**config.mk**
```make
export PLATFORM = ihp-sg13g2
export DESIGN_NAME = hazard_stall_control
export DESIGN_NICKNAME = d
export VERILOG_FILES = /design/src/rtl/hazard_stall_control.sv
export SDC_FILE = /design/constraint.sdc
export NUM_CORES = 1
export LEC_CHECK = 0
export BUFFER_PORTS_ARGS = -buffer_cell sg13g2_buf_2
export CAP_MARGIN = 40
export CORE_AREA = 18 18 81 84
export CTS_CLUSTER_DIAMETER = 30
export DETAILED_ROUTE_END_ITERATION = 12
export DIE_AREA = 0 0 99 102
export PLACE_DENSITY = 0.36
export SYNTH_ARGS = -nofsm -noshare
export SYNTH_HDL_FRONTEND = slang
export SYNTH_SLANG_ARGS = --single-unit
```
**constraint.sdc**
```tcl
create_clock -name clock -period 1.4 [get_ports clock]
set_clock_uncertainty 0.1 [all_clocks]
set_input_delay 0.14 -clock clock [delete_from_list [all_inputs] [get_ports clock]]
set_output_delay 0.14 -clock clock [all_outputs]
set_load 0.02 [all_outputs]
```
**src/rtl/hazard_stall_control.sv**
```systemverilog
// Pipeline hazard/stall controller: priority FSM (MEM_WAIT > FLUSH > LOAD_STALL > RUN) with Moore outputs.
// Optional macro STALL_PERF_CNT_EN builds a saturating count of non-RUN cycles on stall_count.
module hazard_stall_control (
    input  logic        clock,
    input  logic        reset,
    input  logic        stall,
    input  logic        branch_taken,
    input  logic        mem_busy,
    output logic        pc_write,
    output logic        if_id_write,
    output logic        id_ex_bubble,
    output logic        if_id_flush,
    output logic        id_ex_flush,
    output logic        pipe_hold,
    output logic [1:0]  ctrl_state,
    output logic [15:0] stall_count
);

    typedef enum logic [1:0] {
        RUN        = 2'b00,
        LOAD_STALL = 2'b01,
        FLUSH      = 2'b10,
        MEM_WAIT   = 2'b11
    } state_t;

    state_t state;
    state_t next_state;

    // A held stall request alternates with RUN so a stuck request cannot deadlock the pipe.
    always_comb begin
        next_state = RUN;
        if (mem_busy)
            next_state = MEM_WAIT;
        else if (branch_taken)
            next_state = FLUSH;
        else if (stall && (state != LOAD_STALL))
            next_state = LOAD_STALL;
    end

    // Outputs are decoded from the state being entered so they register alongside it.
    always_ff @(posedge clock) begin
        if (reset) begin
            state        <= RUN;
            pc_write     <= 1'b1;
            if_id_write  <= 1'b1;
            id_ex_bubble <= 1'b0;
            if_id_flush  <= 1'b0;
            id_ex_flush  <= 1'b0;
            pipe_hold    <= 1'b0;
        end else begin
            state        <= next_state;
            pc_write     <= 1'b0;
            if_id_write  <= 1'b0;
            id_ex_bubble <= 1'b0;
            if_id_flush  <= 1'b0;
            id_ex_flush  <= 1'b0;
            pipe_hold    <= 1'b0;
            case (next_state)
                RUN: begin
                    pc_write    <= 1'b1;
                    if_id_write <= 1'b1;
                end
                LOAD_STALL: begin
                    id_ex_bubble <= 1'b1;
                end
                FLUSH: begin
                    pc_write    <= 1'b1;
                    if_id_write <= 1'b1;
                    if_id_flush <= 1'b1;
                    id_ex_flush <= 1'b1;
                end
                MEM_WAIT: begin
                    pipe_hold <= 1'b1;
                end
                default: begin
                    pc_write    <= 1'b1;
                    if_id_write <= 1'b1;
                end
            endcase
        end
    end

    assign ctrl_state = state;

`ifdef STALL_PERF_CNT_EN
    logic [15:0] stall_cnt_q;

    always_ff @(posedge clock) begin
        if (reset)
            stall_cnt_q <= 16'h0000;
        else if ((state != RUN) && (stall_cnt_q != 16'hFFFF))
            stall_cnt_q <= stall_cnt_q + 16'h0001;
    end

    assign stall_count = stall_cnt_q;
`else
    assign stall_count = 16'h0000;
`endif

endmodule

```
==> results.toml, run 1 <==
[setup_path]
endpoint_kind = "flop"
crit_required_ns = 1.33
crit_type = "reg -> reg"
cp_data_arrival_time_ns = 0.67
timing.critical_path.from_type = "flop"
crit_fanout = 3

[run]
maxCapViolations = 0

[logic_synthesis]
yosys.cell_count.top_type = "sg13g2_buf_1"
synth_top_area_share_pct = 55.48
synth_cell_type_count = 12
post_synth.cell_area_avg_sq_um = 14.72
postSynthRegisterBits = 6
yosys_most_used_dff = "sg13g2_dfrbpq_1"
syn-cell-area_sq_um = 529.8
synth-seq-area-share_pct = 55.48
postSynthCellCount = 36
commonest_cells_in_the_netlist = "18 x sg13g2_buf_1, 6 x sg13g2_dfrbpq_1, 2 x sg13g2_a21oi_1, 2 x sg13g2_nor3_1"
synth_top_cell_by_area = "sg13g2_dfrbpq_1"
yosys_warnings = 1
synth_area_leaders = "sg13g2_dfrbpq_1 55%, sg13g2_buf_1 25%, sg13g2_a21oi_1 3.4%, sg13g2_nor3_1 3.4%, sg13g2_a21o_1 2.4%"

[placed_design]
dpl.hpwl_microns = 1012
place.gp.congestion = 0.5074
post_dp_cell_area_sq_um = 653.2
port-buffer-count = 12

[sta]
total_of_endpoints_with_negative_setup_slack_in_the_final_report = 0
post_layout_min_period_ns = 0.7347
fin_setup_tns_ns = 0
fanout_violations = 0
worst_slew_pin_slew_ns = 0.1223
rsz0062_at_grt = "no"
maxClockFrequency_ghz = 1.361
hold_viol_final = 0
max_slew_margin_pct = 95.12
timing.final.crit_share_pct = 52.48
maxSlewViolCount = 0

[layout]
fill_cells = 306
area_delta_synth_final_pct = 28.42
final_core_util_pct = 16.97
antenna_cells_inserted = 0
final_layout_size_suffix_gt1_share_pct = 30.19
final_net_count = 60
finish.instance_area_sq_um = 680.4

[floorplanning]
floorplan.rows = 17
die_height_microns = 102
initial_core_util_pct = 13.21
die_w_microns = 99
tapCellCount = 0
ios = 29
core_area_sq_um = 4010
die_area_sq_um = 10100

[clock_network]
cts-root-buf = "sg13g2_buf_2"
postCtsSetupBuffers = 0
cts.clk_slew.worst_paths_ns = 0.04
cts_hold_buffers = 0
numClockSinks = 6
numCtsBuffers = 3
post_cts_resize_count = 0
worst_skew_pair.late_latency_ns = 0.14
clock_tree_from_tritoncts = "built"
cts_htree_levels = 1
cts_buffer_depth = 2

[detailed_routing]
drt_pass1_iterations = 2
final_antenna_net_count = 0
remaining_drc_errors = 0
avgRoutedWirePerCell_microns = 21.68
vias = 189
routed_wl_microns = 1149
drtIter0Drc = 6
via_per_inst = 3.566

[grt]
initial_antenna_violation_count = 0
total_global_route_track_usage_pct = 1.575
maximum_number_of_pins_on_one_net_before_global_route_repair = 7
first_global_vias = 202
grt_first_pass_wirelength_microns = 1526
remaining_global_route_overflow = 0

[power_and_ir_drop]
lkg_pwr_nw = 207.2
power_density_over_the_cells_nw_per_um2 = 542.5
ir_worst_vdd_mv = 0.9356

[min_path]
hold_class = "in -> reg"

[run_status]
status = "finished, final reports clean"
[worst max-delay path, stage by stage, from the launching register on]
cell             delay (ns)
sg13g2_dfrbpq_1        0.18
sg13g2_nand2b_1        0.07
sg13g2_nand3_1         0.13
sg13g2_a21o_1          0.14
[cell families (layout without fill, tap and decap cells)]
kind of cell	after synthesis	count (layout)	share of synthesized area [%]
buf+inv	20	17	27.74
simple gates	5	5	8.219
compound gates	3	3	5.822
other cells	2	22	2.740
flops	6	6	55.48
[power breakdown]
part           internal [mW]  switching, mW
Sequential             0.238        0.00201
Clock                 0.0421         0.0388
Combinational         0.0117         0.0362
[state kept, by name (all words and copies together) (netlist names)]
signal        count
ctrl_state        2
id_ex_bubble      1
id_ex_flush       1
if_id_write       1
pipe_hold         1
[layout by cell type, fill, tap and decap left out, drive strengths merged]
cell type and instances:
inv 2, nor2 1, a21oi 2, tielo 16, dfrbpq 6, a21o 1, tiehi 6, nand2b 1
buf 15, nor3 2, nand3 1
[per-layer routing]
metal	GRT usage [%]	routed length, microns
Metal5	0	0
Metal4	0	0
Metal3	3.270	736
Metal2	2.962	412
[final timing paths]
| check | start | end | slack (ns) | cells past startpoint |
|---|---|---|---|---|
| worst max-delay path | ctrl_state[1] | if_id_write | 0.67 | 3 |
| worst min-delay path | mem_busy | id_ex_bubble | 0.03 | 2 |
| worst max register to register | ctrl_state[1] | if_id_write | 0.67 | 3 |
| worst min register to register | ctrl_state[0] | id_ex_bubble | 0.30 | 3 |
[final cells by class]
cell class	instances	area [sq um]	area share [%]
clock buffers	3	27.22	4.000
tie cells	22	159.7	23.47
repair buffers	12	108.9	16.00
multi-input cells	8	74.39	10.93
flip-flops and latches	6	293.9	43.20
inverters	2	16.33	2.400
[metrics by stage]
| step | std cells | power, mW | setup WS, ns | hold slack (ns) |
|---|---|---|---|---|
| 2_1_floorplan | 56 | 0.2827 | 0.6369 | 0.09272 |
| 3_3_place_gp | 50 | 0.2888 | 0.6837 | 0.1865 |
| 3_5_place_dp | 50 | 0.2886 | 0.6824 | 0.1828 |
| 4_1_cts | 53 | 0.3683 | 0.6661 | 0.03231 |
| 5_1_grt | 53 | 0.3852 | 0.6252 | 0.02352 |
| 6_report | 53 | 0.3691 | 0.6653 | 0.03369 |
No activity file was read; power rests on OpenSTA's default activity.
==> run 2: changes to the inputs <==
--- a/config.mk
+++ b/config.mk
@@ -5,13 +5,14 @@
 export SDC_FILE = /design/constraint.sdc
 export NUM_CORES = 1
 export LEC_CHECK = 0
+export ABC_AREA = 1
 export BUFFER_PORTS_ARGS = -buffer_cell sg13g2_buf_2
 export CAP_MARGIN = 40
 export CORE_AREA = 18 18 81 84
 export CTS_CLUSTER_DIAMETER = 30
 export DETAILED_ROUTE_END_ITERATION = 12
 export DIE_AREA = 0 0 99 102
-export PLACE_DENSITY = 0.36
+export PLACE_DENSITY = 0.37
 export SYNTH_ARGS = -nofsm -noshare
 export SYNTH_HDL_FRONTEND = slang
 export SYNTH_SLANG_ARGS = --single-unit
==> constraint.sdc (replaced) <==
create_clock -name clock -period 0.8 [get_ports clock]
set_clock_uncertainty 0.1 [all_clocks]
set_input_delay 0.08 -clock clock [delete_from_list [all_inputs] [get_ports clock]]
set_output_delay 0.08 -clock clock [all_outputs]
set_load 0.02 [all_outputs]
==> run 2 against run 1 <==
Compared with the run above:
- area after synthesis grew 4.1%
- utilization grew 1.3 points
- critical path depth is the same
- register-to-register slack lost 0.49 ns
==> results.toml, run 2 <==
[logic_synthesis]
yosys_most_used_dff = "sg13g2_dfrbpq_1"
synth_top_cell_by_area = "sg13g2_dfrbpq_1"
synth-simple-area-share_pct = 13.82
synthMuxAreaShare_pct = 0
synth-xor-area-share_pct = 0
postSynthRegisterBits = 6
synth_compound_area_share_pct = 3.289
combinational_family_with_the_most_area_after_synthesis = "buffers and inverters"
synth_area_leaders = "sg13g2_dfrbpq_1 53%, sg13g2_buf_1 24%, sg13g2_nor2_2 3.9%, sg13g2_a21oi_1 3.3%, sg13g2_nand2b_1 3.3%"
synth_cell_type_count = 12
post_synth.cell_area_avg_sq_um = 14.52
synth-seq-area-share_pct = 53.29
yosys.cell_count.top_type = "sg13g2_buf_1"
syn-cell-area_sq_um = 551.6
synth_top_area_share_pct = 53.29
yosys_warnings = 1
commonest_cells_in_the_netlist = "18 x sg13g2_buf_1, 6 x sg13g2_dfrbpq_1"
postSynthCellCount = 38

[clock_network]
numClockSinks = 6
cts.clk_slew.worst_paths_ns = 0.04
cts_buffer_depth = 2
numCtsBuffers = 3
cts-root-buf = "sg13g2_buf_2"
worst_skew_pair.late_latency_ns = 0.14
clock_tree_from_tritoncts = "built"
cts_htree_levels = 1

[floorplanning]
die_height_microns = 102
initial_core_util_pct = 13.76
core_area_sq_um = 4010
die_area_sq_um = 10100
floorplan.rows = 17
ios = 29
die_w_microns = 99
tapCellCount = 0

[grt]
remaining_global_route_overflow = 0
first_global_vias = 236
maximum_number_of_pins_on_one_net_before_global_route_repair = 4
initial_antenna_violation_count = 0
total_global_route_track_usage_pct = 1.742
grt_first_pass_wirelength_microns = 1663

[detailed_routing]
routed_wl_microns = 1204
routed-wl-metal3_microns = 683
drt_pass1_iterations = 2
vias = 206
drtIter0Drc = 28
metal2Wirelength_microns = 513
metal4_length_microns = 7
remaining_drc_errors = 0
via_per_inst = 3.614
final_antenna_net_count = 0
avgRoutedWirePerCell_microns = 21.12

[sta]
hold_viol_final = 0
maxSlewViolCount = 0
maxClockFrequency_ghz = 1.393
fanout_violations = 0
worst_slew_pin_slew_ns = 0.1126
total_of_endpoints_with_negative_setup_slack_in_the_final_report = 0
max_slew_margin_pct = 95.51
fin_setup_tns_ns = 0
rsz0062_at_grt = "no"
post_layout_min_period_ns = 0.7180
timing.final.crit_share_pct = 89.75

[min_path]
worstHoldPathCells = 3
hold_class = "in -> reg"
worstHoldEndpoint = "id_ex_flush"
worstHoldStart = "branch_taken"

[setup_path]
crit_required_ns = 0.72
reg2reg_setup_slack_ns = 0.18
critical_path.reg2reg.startpoint = "ctrl_state[1]"
cp_data_arrival_time_ns = 0.63
endpoint_kind = "flop"
timing.critical_path.from_type = "input port"
rr_worst_depth = 3
crit_fanout = 3
rr_endpoint = "ctrl_state[0]"
crit_type = "in -> reg"

[run]
maxCapViolations = 0

[power_and_ir_drop]
power_internal_uw = 518.0
power_density_over_the_cells_nw_per_um2 = 894.1
power.total_uw = 653.8
lkg_pwr_nw = 204.5
power_frac_seq_pct = 64.7
ir_worst_vdd_mv = 1.528
p_comb_share_pct = 14.1
swShare_pct = 20.73
p_sw_uw = 135.5
clock_network_fraction_of_total_power_pct = 21.2

[layout]
area_delta_synth_final_pct = 32.57
final_layout_size_suffix_gt1_share_pct = 33.33
largest_reg_flops = 2
layout.cells.most_common_list = "16 x sg13g2_tielo, 14 x sg13g2_buf_2, 6 x sg13g2_dfrbpq_1, 6 x sg13g2_tiehi"
final_net_count = 64
antenna_cells_inserted = 0
mostFrequentLayoutCell = "sg13g2_tielo"

[run_status]
status = "finished, final reports clean"

[placed_design]
place.gp.congestion = 0.5080
port-buffer-count = 12
dpl.hpwl_microns = 1019
-- run 2: worst max path at each step --
stage / from / to / slack [ns] / cells after the start
global route: reset / id_ex_flush / 0.08 / 3
detailed placement: reset / ctrl_state[0] / 0.16 / 4
floorplan: ctrl_state[1] / id_ex_bubble / 0.16 / 3
CTS: mem_busy / ctrl_state[0] / 0.006 / 5
global placement: reset / id_ex_bubble / 0.17 / 4
finish: reset / id_ex_flush / 0.08 / 3
-- run 2: cells by family (layout without fill, tap and decap cells) --
| kind of cell | count (synthesis) | after routing |
|---|---|---|
| AOI/OAI and AO/OA | 2 | 2 |
| buffers and inverters | 21 | 20 |
| DFF | 6 | 6 |
| other | 2 | 22 |
| and+or+nand+nor | 7 | 7 |
-- run 2: area by class of cell --
type	instances	area, sq um
repair buffers	14	137.9
flip-flops and latches	6	293.9
tie cells	22	159.7
clock buffers	3	27.22
multi-input cells	9	94.35
fillers	301	3279
inverters	3	18.14
-- run 2: power by group through the flow --
stage | clock network, mW | registers, mW | logic (mW)
after floorplan | 0 | 0.436 | 0.0643
after global placement | 0 | 0.426 | 0.0848
after global routing | 0.164 | 0.423 | 0.102
after CTS | 0.145 | 0.423 | 0.0908
after detailed placement | 0 | 0.427 | 0.0848
final | 0.139 | 0.423 | 0.0922
-- run 2: worst max-delay path: stages --
cell and delay [ns]:
sg13g2_buf_2 0.07, sg13g2_dlygate4sd3_1 0.39, sg13g2_nor3_1 0.09
-- run 2: layer usage --
metal	up-vias	track usage (%)	share of wire, %
Metal5	-	0	0
Metal1	117	-	-
Metal4	0	0	0.58
Metal3	2	3.382	57
Metal2	87	3.573	43
-- run 2: what timing repair did --
action | in CTS | in global routing
hold buffers | 2 | 1
resized for setup | 0 | 1
hold endpoints to repair | 4 | 2
setup buffers | 0 | 1
setup endpoints to repair | 0 | 2
-- run 2: stage by stage --
stage	cell area [sq um]	hold slack (ns)	utilization [%]	instances	worst slack, ns
final	731.2	0.009867	18.24	57	0.08198
after global routing	731.2	0.001597	18.24	57	0.07999
after CTS	734.8	0.006462	18.33	57	0.006186
after detailed placement	675.0	0.1192	16.83	52	0.1622
after global placement	675.0	0.1191	16.83	52	0.1665
after floorplan	696.7	0.03272	-	58	0.1578
==> run 3: changes to the inputs <==
--- a/config.mk
+++ b/config.mk
@@ -9,6 +9,7 @@
 export BUFFER_PORTS_ARGS = -buffer_cell sg13g2_buf_2
 export CAP_MARGIN = 40
 export CORE_AREA = 18 18 81 84
+export CTS_BUF_LIST = sg13g2_buf_4
 export CTS_CLUSTER_DIAMETER = 30
 export DETAILED_ROUTE_END_ITERATION = 12
 export DIE_AREA = 0 0 99 102
==> run 3 against run 2 <==
Compared with the run above:
- global-route usage is essentially flat
- sequential power is essentially flat
- final area grew 4.5%
- critical endpoint unchanged
==> results.toml, run 3 (synthesis results as in run 2) <==
[power_and_ir_drop]
clock_network_fraction_of_total_power_pct = 28.3
p_sw_uw = 139.5
swShare_pct = 19.27
power_frac_seq_pct = 58.5
power_internal_uw = 584.3
power_density_over_the_cells_nw_per_um2 = 947.9
ir_worst_vdd_mv = 3.867
power.total_uw = 724.0
p_comb_share_pct = 13.1
lkg_pwr_nw = 203.4

[floorplanning]
ios = 29
die_area_sq_um = 10100
initial_core_util_pct = 13.76
tapCellCount = 0
die_height_microns = 102
die_w_microns = 99
core_area_sq_um = 4010
floorplan.rows = 17

[setup_path]
max_stage_delay_ns = 0.39
endpoint_kind = "flop"
crit_type = "in -> reg"
slowest_cell_on_the_critical_path = "sg13g2_dlygate4sd3_1"
timing.critical_path.from_type = "input port"
cp_data_arrival_time_ns = 0.63
cp_cell_sequence = "buf_2 -> dlygate4sd3_1 -> nor3_1"
critical_path.n_buffers_inverters = 2
crit_fanout = 3
critical_path.top_delay_family = "buffers and inverters"
crit_required_ns = 0.73

[detailed_routing]
drtIter0Drc = 25
vias = 209
routed-wl-metal3_microns = 686
metal2Wirelength_microns = 518
final_antenna_net_count = 0
drt_pass1_iterations = 3
remaining_drc_errors = 0
via_per_inst = 3.603
metal4_length_microns = 13
routed_wl_microns = 1217
avgRoutedWirePerCell_microns = 20.98

[sta]
maxSlewViolCount = 0
max_slew_margin_pct = 95.50
fin_setup_tns_ns = 0
hold_ws_ns = 0.02465
hold_viol_final = 0
rsz0062_at_grt = "no"
maxClockFrequency_ghz = 1.418
fanout_violations = 0
post_layout_min_period_ns = 0.7051
total_of_endpoints_with_negative_setup_slack_in_the_final_report = 0
worst_slew_pin_slew_ns = 0.1128
timing.final.crit_share_pct = 88.13

[layout]
area_delta_synth_final_pct = 38.49
antenna_cells_inserted = 0
fill_cells = 299
final_layout_size_suffix_gt1_share_pct = 32.76
final_net_count = 65
layout.cells.most_common_list = "16 x sg13g2_tielo, 11 x sg13g2_buf_2, 6 x sg13g2_dfrbpq_1, 6 x sg13g2_tiehi, 3 x sg13g2_buf_4"
mostFrequentLayoutCell = "sg13g2_tielo"
largest_reg_flops = 2
finish.instance_area_sq_um = 763.9

[placed_design]
dpl.hpwl_microns = 1019
port-buffer-count = 12
place.gp.congestion = 0.5080
post_dp_cell_area_sq_um = 675.0

[min_path]
hold_class = "in -> reg"

[clock_network]
cts_htree_levels = 1
cts.clk_slew.worst_paths_ns = 0.03
clock_tree_from_tritoncts = "built"
numClockSinks = 6
worst_skew_pair.late_latency_ns = 0.16
cts-root-buf = "sg13g2_buf_4"
numCtsBuffers = 3
cts_buffer_depth = 2

[run]
maxCapViolations = 0

[grt]
total_global_route_track_usage_pct = 1.763
maximum_number_of_pins_on_one_net_before_global_route_repair = 4
initial_antenna_violation_count = 0
first_global_vias = 245
remaining_global_route_overflow = 0
grt_first_pass_wirelength_microns = 1699

[run_status]
status = "finished, final reports clean"
run 3: cell count changes in the layout (fill, tap and decap cells not counted):
cell	change
sg13g2_dlygate4sd3_1	+1
sg13g2_buf_2	-3
sg13g2_buf_4	+3
run 3: worst min-delay path: stages:
cell and delay, ns:
sg13g2_buf_2 0.06, sg13g2_nor3_2 0.05, sg13g2_nand2_2 0.04, sg13g2_nor2_2 0.02
run 3: area by class of cell:
type                       instances  area (sq um)  share of cell area (%)
timing repair buffer              15         154.2                   20.19
clock buffer                       3         43.55                   5.701
inverter                           3         18.14                   2.375
tie                               22         159.7                   20.90
sequential                         6         293.9                   38.48
multi-input combinational          9         94.35                   12.35
run 3: what timing repair did:
item,in CTS,in global routing
resized for setup,0,1
setup buffers,0,1
endpoints found under the setup margin,0,2
hold buffers,3,1
endpoints found under the hold margin,4,2
run 3: metal layers:
| layer | track usage (%) | share of wire [%] |
|---|---|---|
| Metal4 | 0 | 1.1 |
| Metal3 | 3.419 | 56 |
| Metal2 | 3.620 | 43 |
| Metal5 | 0 | 0 |
run 3: power by group through the flow:
stage               Sequential [mW]  Clock, mW  Combinational [mW]
finish                        0.424      0.205              0.0952
detailed placement            0.427          0              0.0848
global placement              0.426          0              0.0848
CTS                           0.424      0.213              0.0936
global route                  0.425      0.231               0.105
floorplan                     0.436          0              0.0643
run 3: worst paths after layout:
check / startpoint / to / slack [ns] / cells past startpoint
setup / recovery: reset / id_ex_flush / 0.09 / 3
hold / removal: branch_taken / id_ex_bubble / 0.02 / 4
setup reg to reg: ctrl_state[1] / ctrl_state[0] / 0.18 / 3
hold reg to reg: ctrl_state[0] / if_id_write / 0.24 / 2
run 3: stage by stage:
step           utilization (%)  instances  setup WS (ns)
2_1_floorplan                -         58         0.1578
3_3_place_gp             16.83         52         0.1665
3_5_place_dp             16.83         52         0.1622
4_1_cts                  19.14         58        0.01750
5_1_grt                  19.05         58        0.08424
6_report                 19.05         58        0.09492
